### src/rtl/multicycle_ctrl.sv
// -----------------------------------------------------------------------------
// multicycle_ctrl
// Sequencing controller for a multi-cycle RV32 subset datapath. Every
// instruction goes through FETCH, DECODE and EXECUTE. Depending on its class
// it then goes through MEMORY and/or WRITEBACK. One memory port is shared by
// instruction fetch and data access through a req/ready handshake. Retired
// instructions are counted in instret_o.
//
// Ports
//   clk_i         rising-edge clock
//   rst_i         asynchronous active-low reset
//   start_i       level-sensitive run enable
//   op_i          opcode field of the instruction register
//   zero_i        ALU zero flag (branch condition)
//   mem_ready_i   memory completes the current access this cycle
//   mem_req_o     memory access request
//   mem_we_o      write strobe, qualified by mem_req_o
//   iord_o        address select: 0 = PC, 1 = ALU result register
//   ir_write_o    load IR and old-PC register
//   pc_write_o    load PC
//   pc_src_o      PC source: 0 = ALU (pc+4), 1 = branch target
//   alu_src_a_o   0 = PC, 1 = rs1
//   alu_src_b_o   00 = rs2, 01 = constant 4, 10 = immediate
//   alu_op_o      00 = add, 01 = sub/compare, 10 = decode funct
//   reg_write_o   register file write enable
//   mem_to_reg_o  writeback source: 0 = ALU, 1 = memory data register
//   state_o       current state encoding
//   err_o         illegal opcode trap
//   instret_o     retired instruction count (wraps)
// -----------------------------------------------------------------------------
module multicycle_ctrl #(
  parameter int INSTRET_W = 32
) (
  input  logic                 clk_i,
  input  logic                 rst_i,
  input  logic                 start_i,
  input  logic [6:0]           op_i,
  input  logic                 zero_i,
  input  logic                 mem_ready_i,
  output logic                 mem_req_o,
  output logic                 mem_we_o,
  output logic                 iord_o,
  output logic                 ir_write_o,
  output logic                 pc_write_o,
  output logic                 pc_src_o,
  output logic                 alu_src_a_o,
  output logic [1:0]           alu_src_b_o,
  output logic [1:0]           alu_op_o,
  output logic                 reg_write_o,
  output logic                 mem_to_reg_o,
  output logic [3:0]           state_o,
  output logic                 err_o,
  output logic [INSTRET_W-1:0] instret_o
);

  typedef enum logic [3:0] {
    S_IDLE   = 4'd0,
    S_FETCH  = 4'd1,
    S_DECODE = 4'd2,
    S_EXEC_R = 4'd3,
    S_EXEC_I = 4'd4,
    S_ADDR   = 4'd5,
    S_MEM_RD = 4'd6,
    S_MEM_WR = 4'd7,
    S_WB_ALU = 4'd8,
    S_WB_MEM = 4'd9,
    S_BRANCH = 4'd10,
    S_ERR    = 4'd15
  } state_t;

  localparam logic [6:0] OP_R      = 7'b0110011;
  localparam logic [6:0] OP_I      = 7'b0010011;
  localparam logic [6:0] OP_LOAD   = 7'b0000011;
  localparam logic [6:0] OP_STORE  = 7'b0100011;
  localparam logic [6:0] OP_BRANCH = 7'b1100011;

  state_t                 r_state;
  state_t                 w_next;
  logic                   w_retire;
  logic [INSTRET_W-1:0]   r_instret;

  // State register; reset returns to IDLE, which drives every output low.
  always_ff @(posedge clk_i or negedge rst_i) begin
    if (!rst_i) begin
      r_state <= S_IDLE;
    end else begin
      r_state <= w_next;
    end
  end

  // Retired-instruction counter, bumped on the edge leaving a retiring state.
  always_ff @(posedge clk_i or negedge rst_i) begin
    if (!rst_i) begin
      r_instret <= {INSTRET_W{1'b0}};
    end else if (w_retire) begin
      r_instret <= r_instret + {{(INSTRET_W-1){1'b0}}, 1'b1};
    end else begin
      r_instret <= r_instret;
    end
  end

  // Next-state and output decode; Mealy terms use mem_ready_i and zero_i.
  always_comb begin
    w_next       = r_state;
    w_retire     = 1'b0;
    mem_req_o    = 1'b0;
    mem_we_o     = 1'b0;
    iord_o       = 1'b0;
    ir_write_o   = 1'b0;
    pc_write_o   = 1'b0;
    pc_src_o     = 1'b0;
    alu_src_a_o  = 1'b0;
    alu_src_b_o  = 2'b00;
    alu_op_o     = 2'b00;
    reg_write_o  = 1'b0;
    mem_to_reg_o = 1'b0;
    err_o        = 1'b0;

    case (r_state)
      S_IDLE: begin
        if (start_i) begin
          w_next = S_FETCH;
        end else begin
          w_next = S_IDLE;
        end
      end

      S_FETCH: begin
        mem_req_o   = 1'b1;
        alu_src_b_o = 2'b01;
        if (mem_ready_i) begin
          ir_write_o = 1'b1;
          pc_write_o = 1'b1;
          w_next     = S_DECODE;
        end else begin
          w_next     = S_FETCH;
        end
      end

      S_DECODE: begin
        case (op_i)
          OP_R:      w_next = S_EXEC_R;
          OP_I:      w_next = S_EXEC_I;
          OP_LOAD:   w_next = S_ADDR;
          OP_STORE:  w_next = S_ADDR;
          OP_BRANCH: w_next = S_BRANCH;
          default:   w_next = S_ERR;
        endcase
      end

      S_EXEC_R: begin
        alu_src_a_o = 1'b1;
        alu_op_o    = 2'b10;
        w_next      = S_WB_ALU;
      end

      S_EXEC_I: begin
        alu_src_a_o = 1'b1;
        alu_src_b_o = 2'b10;
        alu_op_o    = 2'b10;
        w_next      = S_WB_ALU;
      end

      S_ADDR: begin
        alu_src_a_o = 1'b1;
        alu_src_b_o = 2'b10;
        // IR is not rewritten after FETCH, so op_i still holds the
        // load/store opcode here. Bit 5 separates store from load.
        if (op_i[5]) begin
          w_next = S_MEM_WR;
        end else begin
          w_next = S_MEM_RD;
        end
      end

      S_MEM_RD: begin
        mem_req_o = 1'b1;
        iord_o    = 1'b1;
        if (mem_ready_i) begin
          w_next = S_WB_MEM;
        end else begin
          w_next = S_MEM_RD;
        end
      end

      S_MEM_WR: begin
        mem_req_o = 1'b1;
        iord_o    = 1'b1;
        mem_we_o  = 1'b1;
        if (mem_ready_i) begin
          w_retire = 1'b1;
          w_next   = start_i ? S_FETCH : S_IDLE;
        end else begin
          w_next   = S_MEM_WR;
        end
      end

      S_WB_ALU: begin
        reg_write_o = 1'b1;
        w_retire    = 1'b1;
        w_next      = start_i ? S_FETCH : S_IDLE;
      end

      S_WB_MEM: begin
        reg_write_o  = 1'b1;
        mem_to_reg_o = 1'b1;
        w_retire     = 1'b1;
        w_next       = start_i ? S_FETCH : S_IDLE;
      end

      S_BRANCH: begin
        alu_src_a_o = 1'b1;
        alu_op_o    = 2'b01;
        pc_src_o    = 1'b1;
        pc_write_o  = zero_i;
        w_retire    = 1'b1;
        w_next      = start_i ? S_FETCH : S_IDLE;
      end

      S_ERR: begin
        err_o  = 1'b1;
        w_next = S_ERR;
      end

      // Unused encodings are treated as a fault and trapped.
      default: begin
        w_next = S_ERR;
      end
    endcase
  end

  assign state_o   = r_state;
  assign instret_o = r_instret;

endmodule
### config.mk
export PLATFORM = asap7
export DESIGN_NAME = multicycle_ctrl
export DESIGN_NICKNAME = d
export VERILOG_FILES = /design/src/rtl/multicycle_ctrl.sv
export SDC_FILE = /design/constraint.sdc
export NUM_CORES = 1
export LEC_CHECK = 0
export BUFFER_PORTS_ARGS = -buffer_cell BUFx2_ASAP7_75t_R
export CAP_MARGIN = 15
export CORE_MARGIN = 1.5
export CORE_UTILIZATION = 40
export CORNER = TC
export CTS_CLUSTER_DIAMETER = 8
export DETAILED_ROUTE_END_ITERATION = 10
export GPL_ROUTABILITY_DRIVEN = 0
export GPL_TIMING_DRIVEN = 1
export PLACE_DENSITY = 0.76
export SETUP_SLACK_MARGIN = 40.0
export SLEW_MARGIN = 25
export SYNTH_ARGS = -nofsm -noshare
export SYNTH_HDL_FRONTEND = slang
export SYNTH_SLANG_ARGS = --single-unit
### constraint.sdc
# times in ps, capacitances in fF
create_clock -name clk_i -period 860 [get_ports clk_i]
set_input_delay 258 -clock clk_i [delete_from_list [all_inputs] [get_ports clk_i]]
set_output_delay 258 -clock clk_i [all_outputs]
set_load 5 [all_outputs]
==> Word-level counts from Yosys, hierarchy flattened <==
Index checks and enable logic that the tools add are counted.
{ "classes": {"n_addsub": 1, "eq_ne": 16, "n_reduce_logical": 10, "mux": 21} }
{ "ops": {"columns": ["operator", "n"], "rows": [
  ["$add A32 B1 Y32 const B", 1],
  ["$pmux W4 S7", 1],
  ["$eq A4 B3 Y1 const B", 4],
  ["$eq A4 B4 Y1 const B", 4],
  ["$pmux W4 S4", 1],
  ["$eq A7 B6 Y1 const B", 2],
  ["$mux W1", 12],
  ["$reduce_or A2 Y1", 5],
  ["$eq A4 B2 Y1 const B", 2],
  ["$mux W4", 2],
  ["$pmux W2 S2", 2],
  ["$reduce_or A4 Y1", 2],
  ["$eq A7 B2 Y1 const B", 1],
  ["$eq A7 B5 Y1 const B", 1],
  ["$eq A7 B7 Y1 const B", 1],
  ["$reduce_or A3 Y1", 2],
  ["$eq A4 B1 Y1 const B", 1],
  ["$logic_not A4 Y1", 1],
  ["$pmux W1 S2", 2],
  ["$mux W2", 1]
]} }
{ "word_totals": {"input_bits": 12, "out_inout_bits": 50, "reg_bits": 36, "wordCells": 50} }

==> Longest topological paths before layout <==
Gate-level depths: netlist of run 1.
{ "logic_depth": {"word_depth": 4, "ltp_mapped": 7, "mapped_depth_nobuf": 5} }

==> Least setup slack after synthesis of run 1 <==
Ideal clock, no wire load.
{ "synth_timing": {"kind": "input to output", "startpoint": "input mem_ready_i", "endpoint": "output pc_write_o", "stages": 2, "slack_ps": 276.9, "path_buffers": 0, "t_arrival_ps": 325.1, "required_time_ps": 602.0, "path_cell_list": "AND2x2 -> AO21x1"} }
{ "synth_via": {"elab_chain_len": 2} }
{ "synth_rtl": {"columns": ["item", "line_no", "text"], "rows": [
  ["start, declared", "39", "input logic mem_ready_i,"],
  ["$mux W1", "131", "if (mem_ready_i) begin"],
  ["$pmux W1 S2", "119", "case (r_state)"],
  ["end, declared", "44", "output logic pc_write_o,"]
]} }
Every way passes these cells.

==> Worst setup path after layout of run 1 <==
Same ends and word-level chain as after synthesis.

==> results of run 1 <==
-- cells in the final DEF (no fill, tap or decap), drive strengths merged --
| cell | Yosys | final |
|---|---|---|
| TIEHI | 1 | 36 |
| OR3 | 20 | 20 |
| AND2 | 7 | 7 |
| AO221 | 3 | 3 |
| OAI21 | 6 | 6 |
| DFFASRHQN | 36 | 36 |
| OR4 | 20 | 20 |
| OA21 | 2 | 2 |
| XNOR2 | 30 | 30 |
| OA211 | 2 | 2 |
| AOI21 | 1 | 1 |
| AND4 | 4 | 4 |
| BUF | 11 | 67 |
| AND3 | 8 | 8 |
| OR2 | 8 | 8 |
| INV | 43 | 45 |
| NOR2 | 6 | 6 |
| OR5 | 10 | 10 |
| NOR3 | 1 | 1 |
| AO21 | 8 | 8 |
| NAND2 | 1 | 1 |
-- power groups by stage --
| stage | Clock [mW] | Combinational (mW) | Sequential, mW |
|---|---|---|---|
| floorplan | 0 | 0.0390 | 0.0456 |
| global placement | 0 | 0.0462 | 0.0492 |
| detailed placement | 0 | 0.0467 | 0.0495 |
| CTS | 0.0299 | 0.0468 | 0.0481 |
| global route | 0.0315 | 0.0485 | 0.0488 |
| finish | 0.0294 | 0.0462 | 0.0482 |
-- per-layer routing --
layer  track usage (%)  vias to the layer above
M1                   -                      911
M2               12.15                     1296
M3               11.51                      151
M4               2.705                       40
M5               1.689                        0
M6                   0                        0
M7                   0                        -
-- cell usage after synthesis, drive strengths merged, types with 2 or more instances --
library cell,count,share of area [%]
INV,43,6.0
DFFASRHQN,36,43
XNOR2,30,15
OR3,20,5.5
OR4,20,6.4
BUF,11,2.7
OR5,10,3.7
AND3,8,2.2
AO21,8,2.2
OR2,8,2.2
AND2,7,1.9
NOR2,6,1.6
OAI21,6,2.2
AND4,4,1.3
AO221,3,1.4
OA211,2,0.73
OA21,2,0.64
-- per-stage QoR --
step           cells  power [mW]
6_report         385      0.1239
2_1_floorplan    263     0.08461
3_5_place_dp     377     0.09619
5_1_grt          385      0.1288
3_3_place_gp     377     0.09540
4_1_cts          385      0.1248
-- final cells by class --
cell class	instances	area share (%)
inverter	43	4.790
timing repair buffer	61	11.24
tap	64	4.716
sequential	36	34.49
multi-input combinational	137	38.95
clock buffer	6	1.437
tie	36	3.979
clock inverter	2	0.4053
-- registers in the layout, indices dropped and copies added (netlist names) --
name,cells
instret_o,32
state_o,4
-- critical path, cell delays in order --
cell and delay (ps):
BUFx2 24, AND2x2 26, AO21x1 21, BUFx2 27
-- kinds of logic (layout without fill, tap and decap cells) --
family,count (synthesis),after routing,synth area share (%)
AND/OR/NAND/NOR,85,85,25.64
buffers and inverters,54,112,8.608
flip-flops,36,36,42.86
XOR/XNOR,30,30,15.25
AO/OA/AOI/OAI,22,22,7.509
other,1,36,0.1374
-- final timing paths --
| kind | from | endpoint | slack (ps) | cells past startpoint |
|---|---|---|---|---|
| min in group asynchronous | rst_i | instret_o[21] | 225 | 1 |
| hold / removal | instret_o[22] | instret_o[22] | 73 | 2 |
| hold reg to reg | instret_o[22] | instret_o[22] | 73 | 2 |
| setup reg to reg | state_o[3] | instret_o[10] | 499 | 5 |
| max in group asynchronous | rst_i | state_o[1] | 596 | 1 |
| setup / recovery | mem_ready_i | pc_write_o | 244 | 4 |
==> flow_metrics.env, run 1 <==
export IMPL_coreArea_um2=76.98
export IMPL_ant_nets=0
export IMPL_grt_pass1_vias=2227
export IMPL_fin_crit_ps=615.6
export IMPL_highest_layer="M5"
export IMPL_power_internal_mw=0.06998
export IMPL_postCtsSetupRepairBufs=0
export IMPL_p_clk_share_pct=23.8
export IMPL_fin_area_um2=39.57
export IMPL_grt_setup_unrepaired="no"
export IMPL_ys_seq_elements=36
export IMPL_syn_mean_instance_area_um2=0.1397
export IMPL_num_antenna_cells=0
export IMPL_fin_nets=332
export IMPL_row_count=32
export IMPL_die_area_um2=142.1
export IMPL_cts_root_buf="BUFx2"
export IMPL_routed_via_density=6.229
export IMPL_die_y_um=11.92
export IMPL_swShare_pct=43.48
export IMPL_routedWlPerCell_um=1.694
export IMPL_hp_class="register to register"
export IMPL_setup_ws_ps=244.4
export IMPL_clockBufferDepth=2
export IMPL_startpoint_type="input pin"
export IMPL_cap_violations=0
export IMPL_vias=2398
export IMPL_end_kind="output port"
export IMPL_whs_ps=72.58
export IMPL_grt_overflow=0
export IMPL_htreeDepth=2
export IMPL_power_frac_seq_pct=38.9
export IMPL_ios=62
export IMPL_power_per_cell_area_nw_per_um2=3130
export IMPL_final_hold_violation_count=0
export IMPL_ff_latch_area_um2=13.65
export IMPL_ys_types=26
export IMPL_setup_tns_ps=0
export IMPL_dp_hpwl_um=511.4
export IMPL_outcome="completed"
export IMPL_power_frac_comb_pct=37.3
export IMPL_grt_max_degree=37
export IMPL_grt_pass1_wl_um=1047
export IMPL_wl_m3_um=324
export IMPL_port_buffers=61
export IMPL_fin_skew_ps=7.149
export IMPL_post_route_drc_count=0
export IMPL_cts_resized_gates=0
export IMPL_arrival_ps=358
export IMPL_report_final_slew_viol_count=0
export IMPL_start_util_pct=41.36
export IMPL_setup_violations_final=0
export IMPL_track_usage_pct=5.748
export IMPL_cts_tree="built"
export IMPL_synth_warnings=1
export IMPL_routed_wl_m4_um=71
export IMPL_post_route_util_pct=51.40
export IMPL_hold_buffers=0
export IMPL_post_place_ws_ps=245.0
export IMPL_m2Wirelength_um=230
export IMPL_net_switching_power_mw=0.05387
export IMPL_crit_required_ps=602
export IMPL_leakage_nw=31.80
export IMPL_placement_cell_area_um2=38.84
export IMPL_clk_latency_ps=55
export IMPL_post_route_period_util_pct=71.58
export IMPL_worstMarginPinSlew_ps=157.6
export IMPL_drive_gt1_share_pct=36.45
export IMPL_fmax_mhz=1624
export IMPL_path_max_fanout=6
export IMPL_dr_pass1_iters=3
export IMPL_routed_wl_um=652
export IMPL_max_slew_margin_pct=50.74
export IMPL_irDropWorstVdd_mv=1.250
export IMPL_die_w_um=11.92
export IMPL_async_flop_share_pct=100.0
export IMPL_drt_iter0_drc=44
export IMPL_fillers=417
export IMPL_syn_instance_count=228
export IMPL_synth_ff_type="DFFASRHQNx1"
export IMPL_clk_pin_slew_ps=34
export IMPL_multi_input_area_um2=15.41
export IMPL_setup_worst_path_class="input pin to output port"
export IMPL_yosysSeqAreaShare_pct=42.86
export IMPL_netlist_area_um2=31.84
export IMPL_cts_sinks=36
export IMPL_cts_buffers_inserted=5
export IMPL_area_growth_pct=24.27
(Power assumes the default switching activity.)
==> inputs of run 2 (changes only) <==
--- a/config.mk
+++ b/config.mk
@@ -5,6 +5,7 @@
 export SDC_FILE = /design/constraint.sdc
 export NUM_CORES = 1
 export LEC_CHECK = 0
+export ABC_AREA = 1
 export BUFFER_PORTS_ARGS = -buffer_cell BUFx2_ASAP7_75t_R
 export CAP_MARGIN = 15
 export CORE_MARGIN = 1.5
@@ -14,7 +15,7 @@
 export DETAILED_ROUTE_END_ITERATION = 10
 export GPL_ROUTABILITY_DRIVEN = 0
 export GPL_TIMING_DRIVEN = 1
-export PLACE_DENSITY = 0.76
+export PLACE_DENSITY = 0.74
 export SETUP_SLACK_MARGIN = 40.0
 export SLEW_MARGIN = 25
 export SYNTH_ARGS = -nofsm -noshare
==> constraint.sdc (replaced) <==
# times in ps, capacitances in fF
create_clock -name clk_i -period 610 [get_ports clk_i]
set_input_delay 183 -clock clk_i [delete_from_list [all_inputs] [get_ports clk_i]]
set_output_delay 183 -clock clk_i [all_outputs]
set_load 5 [all_outputs]
==> run 2 against run 1 <==
Clock power increased by 34%. Clock skew shrank 2.3 ps. Synthesized cell count rose by 40%. Area after synthesis up 27%. Global-route usage about the same. Critical path depth increased by 1.
==> flow_metrics.env, run 2 <==
export IMPL_outcome="completed"
export IMPL_final_hold_violation_count=0
export IMPL_post_route_util_pct=49.77
export IMPL_routed_via_density=5.585
export IMPL_final_common_cell="BUFx2"
export IMPL_swShare_pct=29.16
export IMPL_fillers=527
export IMPL_synth_top_cell_by_area="DFFASRHQNx1"
export IMPL_area_growth_pct=19.80
export IMPL_largest_register_ffs=32
export IMPL_yosysMostFrequentCell="NOR2x1"
export IMPL_cts_buffers_inserted=5
export IMPL_coreArea_um2=97.10
export IMPL_setup_tns_ps=0
export IMPL_worstMarginPinSlew_ps=165.2
export IMPL_grt_overflow=0
export IMPL_synth_ff_type="DFFASRHQNx1"
export IMPL_path_max_fanout=8
export IMPL_clockBufferDepth=2
export IMPL_synth_comb_area_leader="simple AND/OR/NAND/NOR gates"
export IMPL_setup_worst_path_class="register to output port"
export IMPL_arrival_ps=301
export IMPL_power_internal_mw=0.06463
export IMPL_synth_compound_area_share_pct=8.818
export IMPL_die_w_um=13.04
export IMPL_yosys_top_cells_count="NOR2x1, INVx1, NAND2x1, DFFASRHQNx1, XOR2x2"
export IMPL_layout_cells_non_filler=489
export IMPL_synth_top_area_share_pct=33.83
export IMPL_placement_cell_area_um2=47.65
export IMPL_htreeDepth=2
export IMPL_startpoint_type="register"
export IMPL_routedWlPerCell_um=1.607
export IMPL_routed_wl_um=786
export IMPL_cts_sinks=36
export IMPL_row_count=36
export IMPL_synthAdderAreaFrac_pct=0
export IMPL_grt_pass1_wl_um=1279
export IMPL_cts_tree="built"
export IMPL_fmax_mhz=2067
export IMPL_synthSimpleGateAreaFrac_pct=40.37
export IMPL_p_clk_share_pct=43.2
export IMPL_ys_types=27
export IMPL_drive_gt1_share_pct=28.54
export IMPL_ios=62
export IMPL_clk_pin_slew_ps=32
export IMPL_track_usage_pct=5.785
export IMPL_netlist_area_um2=40.34
export IMPL_power_frac_seq_pct=50.7
export IMPL_grt_pass1_vias=2695
export IMPL_synth_warnings=1
export IMPL_num_antenna_cells=0
export IMPL_net_switching_power_mw=0.02661
export IMPL_power_frac_comb_pct=6.2
export IMPL_post_route_drc_count=0
export IMPL_syn_instance_count=320
export IMPL_end_kind="output port"
export IMPL_yosysSeqAreaShare_pct=33.83
export IMPL_port_buffers=61
export IMPL_leakage_nw=39.22
export IMPL_r2r_cells=6
export IMPL_crit_required_ps=427
export IMPL_finalPower_mw=0.09128
export IMPL_grt_setup_unrepaired="no"
export IMPL_max_slew_margin_pct=48.38
export IMPL_irDropWorstVdd_mv=0.8971
export IMPL_drt_iter0_drc=45
export IMPL_ant_nets=0
export IMPL_final_cell_mix="BUFx2, NOR2x1, INVx1, NAND2x1"
export IMPL_reg2reg_to="instret_o[5]"
export IMPL_die_y_um=13.04
export IMPL_r2r_start="state_o[2]"
export IMPL_crit_start="state_o[2]"
export IMPL_die_area_um2=170.1
export IMPL_rrSetupSlack_ps=224
export IMPL_fin_area_um2=48.33
export IMPL_dp_hpwl_um=654.2
export IMPL_fin_nets=428
export IMPL_report_final_slew_viol_count=0
export IMPL_cts_root_buf="BUFx2"
export IMPL_power_per_cell_area_nw_per_um2=1889
export IMPL_setup_violations_final=0
export IMPL_dr_pass1_iters=4
export IMPL_cts_resized_gates=0
export IMPL_synthXorXnorAreaFrac_pct=8.348
export IMPL_synth_area_leaders="DFFASRHQNx1, NOR2x1, NAND2x1, XOR2x2, INVx1"
export IMPL_place_inst=481
export IMPL_grt_max_degree=37
export IMPL_cap_violations=0
export IMPL_hp_class="register to register"
export IMPL_postCtsSetupRepairBufs=0
export IMPL_post_route_period_util_pct=79.30
export IMPL_fin_crit_ps=483.8
export IMPL_hold_buffers=0
export IMPL_crit_path_end="alu_src_a_o"
export IMPL_clk_latency_ps=53
export IMPL_ys_seq_elements=36
export IMPL_start_util_pct=41.55
export IMPL_vias=2731
export IMPL_fin_skew_ps=4.898
export IMPL_syn_mean_instance_area_um2=0.1261
export IMPL_async_flop_share_pct=100.0
## run 2: changes by cell type after synthesis, moves of 5 or more
cell     change
OR3x1       -17
INVx1        +9
NOR2x1      +59
NAND2x1     +50
OR5x1       -10
AND2x2       +5
XOR2x2      +21
OR4x1       -20
OR2x2        -8
AOI21x1     +10
NAND3x1      +8
NOR3x1       +7
BUFx2        -6
XNOR2x2     -27
## run 2: layout make-up
| cell class | instances | area (µm²) | area share, % |
|---|---|---|---|
| multi-input combinational | 219 | 23.21 | 48.02 |
| sequential | 36 | 13.65 | 28.24 |
| timing repair buffer | 61 | 4.447 | 9.201 |
| inverter | 57 | 2.668 | 5.520 |
| tap | 72 | 2.100 | 4.344 |
| tie | 36 | 1.575 | 3.258 |
| clock buffer | 8 | 0.6853 | 1.418 |
## run 2: layer usage
layer | GRT usage [%] | routed length (µm) | vias to the layer above
M4 | 2.441 | 75 | 27
M3 | 11.63 | 375 | 118
M6 | 0 | 0 | 0
M7 | 0 | 0 | -
M5 | 1.681 | 23 | 0
M2 | 12.48 | 312 | 1468
M1 | - | - | 1118
## run 2: cell families (layout without fill, tap and decap cells)
logic type,Yosys count,after routing
flip-flops,36,36
AND/OR/NAND/NOR,166,166
other,1,36
AO/OA/AOI/OAI,32,32
buffers and inverters,64,126
XOR/XNOR,21,21
## run 2: how the worst min path moves through the flow
stage                 startpoint            to  slack (ps)  cells past startpoint
finish              instret_o[2]  instret_o[2]          67                      1
global route        instret_o[2]  instret_o[2]          69                      1
CTS                 instret_o[2]  instret_o[2]          68                      1
detailed placement  instret_o[2]  instret_o[2]          69                      1
global placement    instret_o[2]  instret_o[2]          67                      1
floorplan           instret_o[2]  instret_o[2]          65                      1
## run 2: power groups by stage
| stage | clock network (mW) | logic, mW | registers (mW) |
|---|---|---|---|
| after global routing | 0.0423 | 0.00603 | 0.0462 |
| after floorplan | 0 | 0.00288 | 0.0479 |
| final | 0.0394 | 0.00561 | 0.0462 |
| after CTS | 0.0403 | 0.00556 | 0.0462 |
| after detailed placement | 0 | 0.00556 | 0.0479 |
| after global placement | 0 | 0.00550 | 0.0479 |
## run 2: worst max-delay path, stage by stage (launching register included)
cell and delay [ps]:
DFFASRHQNx1 102, NAND2x1 46, INVx1 14, AND2x2 25, OR3x1 30, BUFx2 28
## run 2: through the flow
| stage | setup WS (ps) | hold slack (ps) |
|---|---|---|
| final | 126.2 | 67.16 |
| after global routing | 115.2 | 68.70 |
| after CTS | 124.6 | 67.71 |
| after detailed placement | 143.1 | 69.13 |
| after global placement | 144.0 | 66.96 |
| after floorplan | 146.0 | 65.04 |
==> inputs of run 3 (changes only) <==
--- a/config.mk
+++ b/config.mk
@@ -15,7 +15,7 @@
 export DETAILED_ROUTE_END_ITERATION = 10
 export GPL_ROUTABILITY_DRIVEN = 0
 export GPL_TIMING_DRIVEN = 1
-export PLACE_DENSITY = 0.74
+export PLACE_DENSITY = 0.77
 export SETUP_SLACK_MARGIN = 40.0
 export SLEW_MARGIN = 25
 export SYNTH_ARGS = -nofsm -noshare
==> constraint.sdc (replaced) <==
# times in ps, capacitances in fF
create_clock -name clk_i -period 430 [get_ports clk_i]
set_input_delay 129 -clock clk_i [delete_from_list [all_inputs] [get_ports clk_i]]
set_output_delay 129 -clock clk_i [all_outputs]
set_load 5 [all_outputs]
==> run 3 against run 2 <==
Setup slack worse by 80 ps. Clock power is 83% higher. Cell count rose by 3.9%. Critical path depth rose by 2. Clock skew increased by 1.7 ps. Combinational power grew 43%. Flip-flop and latch count unchanged. Die area unchanged. Clock-buffer cell count stayed put. Global-route usage decreased by 0.060 points. Non-clock buffer count is 19 higher. Routed wire length rose by 3.7%. Critical path type unchanged. Critical endpoint unchanged. Highest routed layer unchanged.
==> flow_metrics.env, run 3 (synthesis results as in run 2) <==
export IMPL_post_route_util_pct=52.07
export IMPL_crit_start="state_o[3]"
export IMPL_hp_class="register to register"
export IMPL_largest_register_ffs=32
export IMPL_fin_area_um2=50.56
export IMPL_routedWlPerCell_um=1.604
export IMPL_startpoint_type="register"
export IMPL_end_kind="output port"
export IMPL_crit_required_ps=301
export IMPL_die_w_um=13.04
export IMPL_dp_hpwl_um=660.2
export IMPL_worstMarginPinSlew_ps=163.1
export IMPL_clockBufferDepth=2
export IMPL_setup_worst_path_class="register to output port"
export IMPL_track_usage_pct=5.725
export IMPL_fin_crit_ps=384.0
export IMPL_start_util_pct=41.55
export IMPL_port_buffers=61
export IMPL_leakage_nw=44.54
export IMPL_path_max_fanout=5
export IMPL_vias=2851
export IMPL_ant_nets=0
export IMPL_final_cell_mix="NOR2x1, BUFx2, INVx1"
export IMPL_final_hold_violation_count=0
export IMPL_htreeDepth=2
export IMPL_fin_nets=447
export IMPL_post_place_ws_ps=68.57
export IMPL_setup_violations_final=0
export IMPL_post_route_period_util_pct=89.31
export IMPL_post_route_drc_count=0
export IMPL_fmax_mhz=2604
export IMPL_row_count=36
export IMPL_clk_latency_ps=54
export IMPL_cts_tree="built"
export IMPL_fillers=519
export IMPL_routed_wl_um=815
export IMPL_clk_pin_slew_ps=37
export IMPL_crit_chain="BUFx6f > INVx5 > NAND2x2 > INVx1 > AND2x2 > OR3x1 > BUFx3"
export IMPL_die_y_um=13.04
export IMPL_ios=62
export IMPL_power_per_cell_area_nw_per_um2=2883
export IMPL_grt_overflow=0
export IMPL_min_delay_start="instret_o[2]"
export IMPL_arrival_ps=255
export IMPL_drive_gt1_share_pct=32.11
export IMPL_report_final_slew_viol_count=0
export IMPL_grt_setup_unrepaired="yes"
export IMPL_final_common_cell="NOR2x1"
export IMPL_fin_skew_ps=6.634
export IMPL_max_slew_margin_pct=49.04
export IMPL_r2r_start="state_o[0]"
export IMPL_setup_ws_ps=45.95
export IMPL_grt_max_degree=37
export IMPL_drt_iter0_drc=72
export IMPL_num_antenna_cells=0
export IMPL_cap_violations=0
export IMPL_placement_cell_area_um2=47.73
export IMPL_setup_tns_ps=0
export IMPL_cts_sinks=36
export IMPL_dr_pass1_iters=3
export IMPL_grt_pass1_wl_um=1269
export IMPL_grt_pass1_vias=2657
export IMPL_slowest_delay_ps=65
export IMPL_routed_via_density=5.612
export IMPL_finalPower_mw=0.1458
export IMPL_cts_root_buf="BUFx2"
export IMPL_cts_buffers_inserted=5
export IMPL_coreArea_um2=97.10
export IMPL_die_area_um2=170.1
export IMPL_irDropWorstVdd_mv=1.358
export IMPL_slowest_stage="DFFASRHQNx1"
export IMPL_outcome="completed"
export IMPL_area_growth_pct=25.33
-- run 3: worst max-delay path: cells and delay by family (launching register included) --
kind,cells,cell delay [ps]
buffers and inverters,4,66
DFF,1,65
and+or+nand+nor,3,67
-- run 3: final timing paths --
kind	slack, ps	end	cells after the start
max	46	alu_src_a_o	7
min	68	instret_o[2]	1
max reg2reg	87	instret_o[17]	9
min reg2reg	68	instret_o[2]	1
max in group asynchronous	294	instret_o[16]	1
min in group asynchronous	102	instret_o[19]	1
-- run 3: power breakdown --
| part | internal (mW) | leakage [nW] | switching [mW] |
|---|---|---|---|
| clock | 0.0390 | 1.19 | 0.0332 |
| combinational | 0.00200 | 37.3 | 0.00597 |
| sequential | 0.0655 | 6.05 | 0 |
-- run 3: per-layer routing --
| metal | GRT usage [%] | vias to the layer above | wire [µm] |
|---|---|---|---|
| M7 | 0 | - | 0 |
| M6 | 0 | 0 | 0 |
| M5 | 1.340 | 0 | 23 |
| M4 | 2.821 | 23 | 77 |
| M3 | 11.07 | 120 | 389 |
| M2 | 12.78 | 1552 | 325 |
| M1 | - | 1156 | - |
-- run 3: cell type report --
type / instances / area, µm² / area share [%]
clock buffers: 8 / 0.9477 / 1.874
inverters: 57 / 2.683 / 5.306
multi-input cells: 219 / 23.34 / 46.17
flip-flops and latches: 36 / 13.65 / 26.99
well taps: 72 / 2.100 / 4.152
tie cells: 36 / 1.575 / 3.114
repair buffers: 80 / 6.269 / 12.40
-- run 3: timing repair --
action,CTS,global route
endpoints found under the setup margin,8,3
cloned,0,0
resized for setup,1,6
setup buffers,6,12
hold buffers,0,0
pin swaps,0,3
-- run 3: metrics by stage --
step	cells	hold slack, ps
finish	508	67.70
floorplan	355	65.04
global placement	482	67.52
global route	508	71.29
CTS	496	68.47
detailed placement	482	70.25
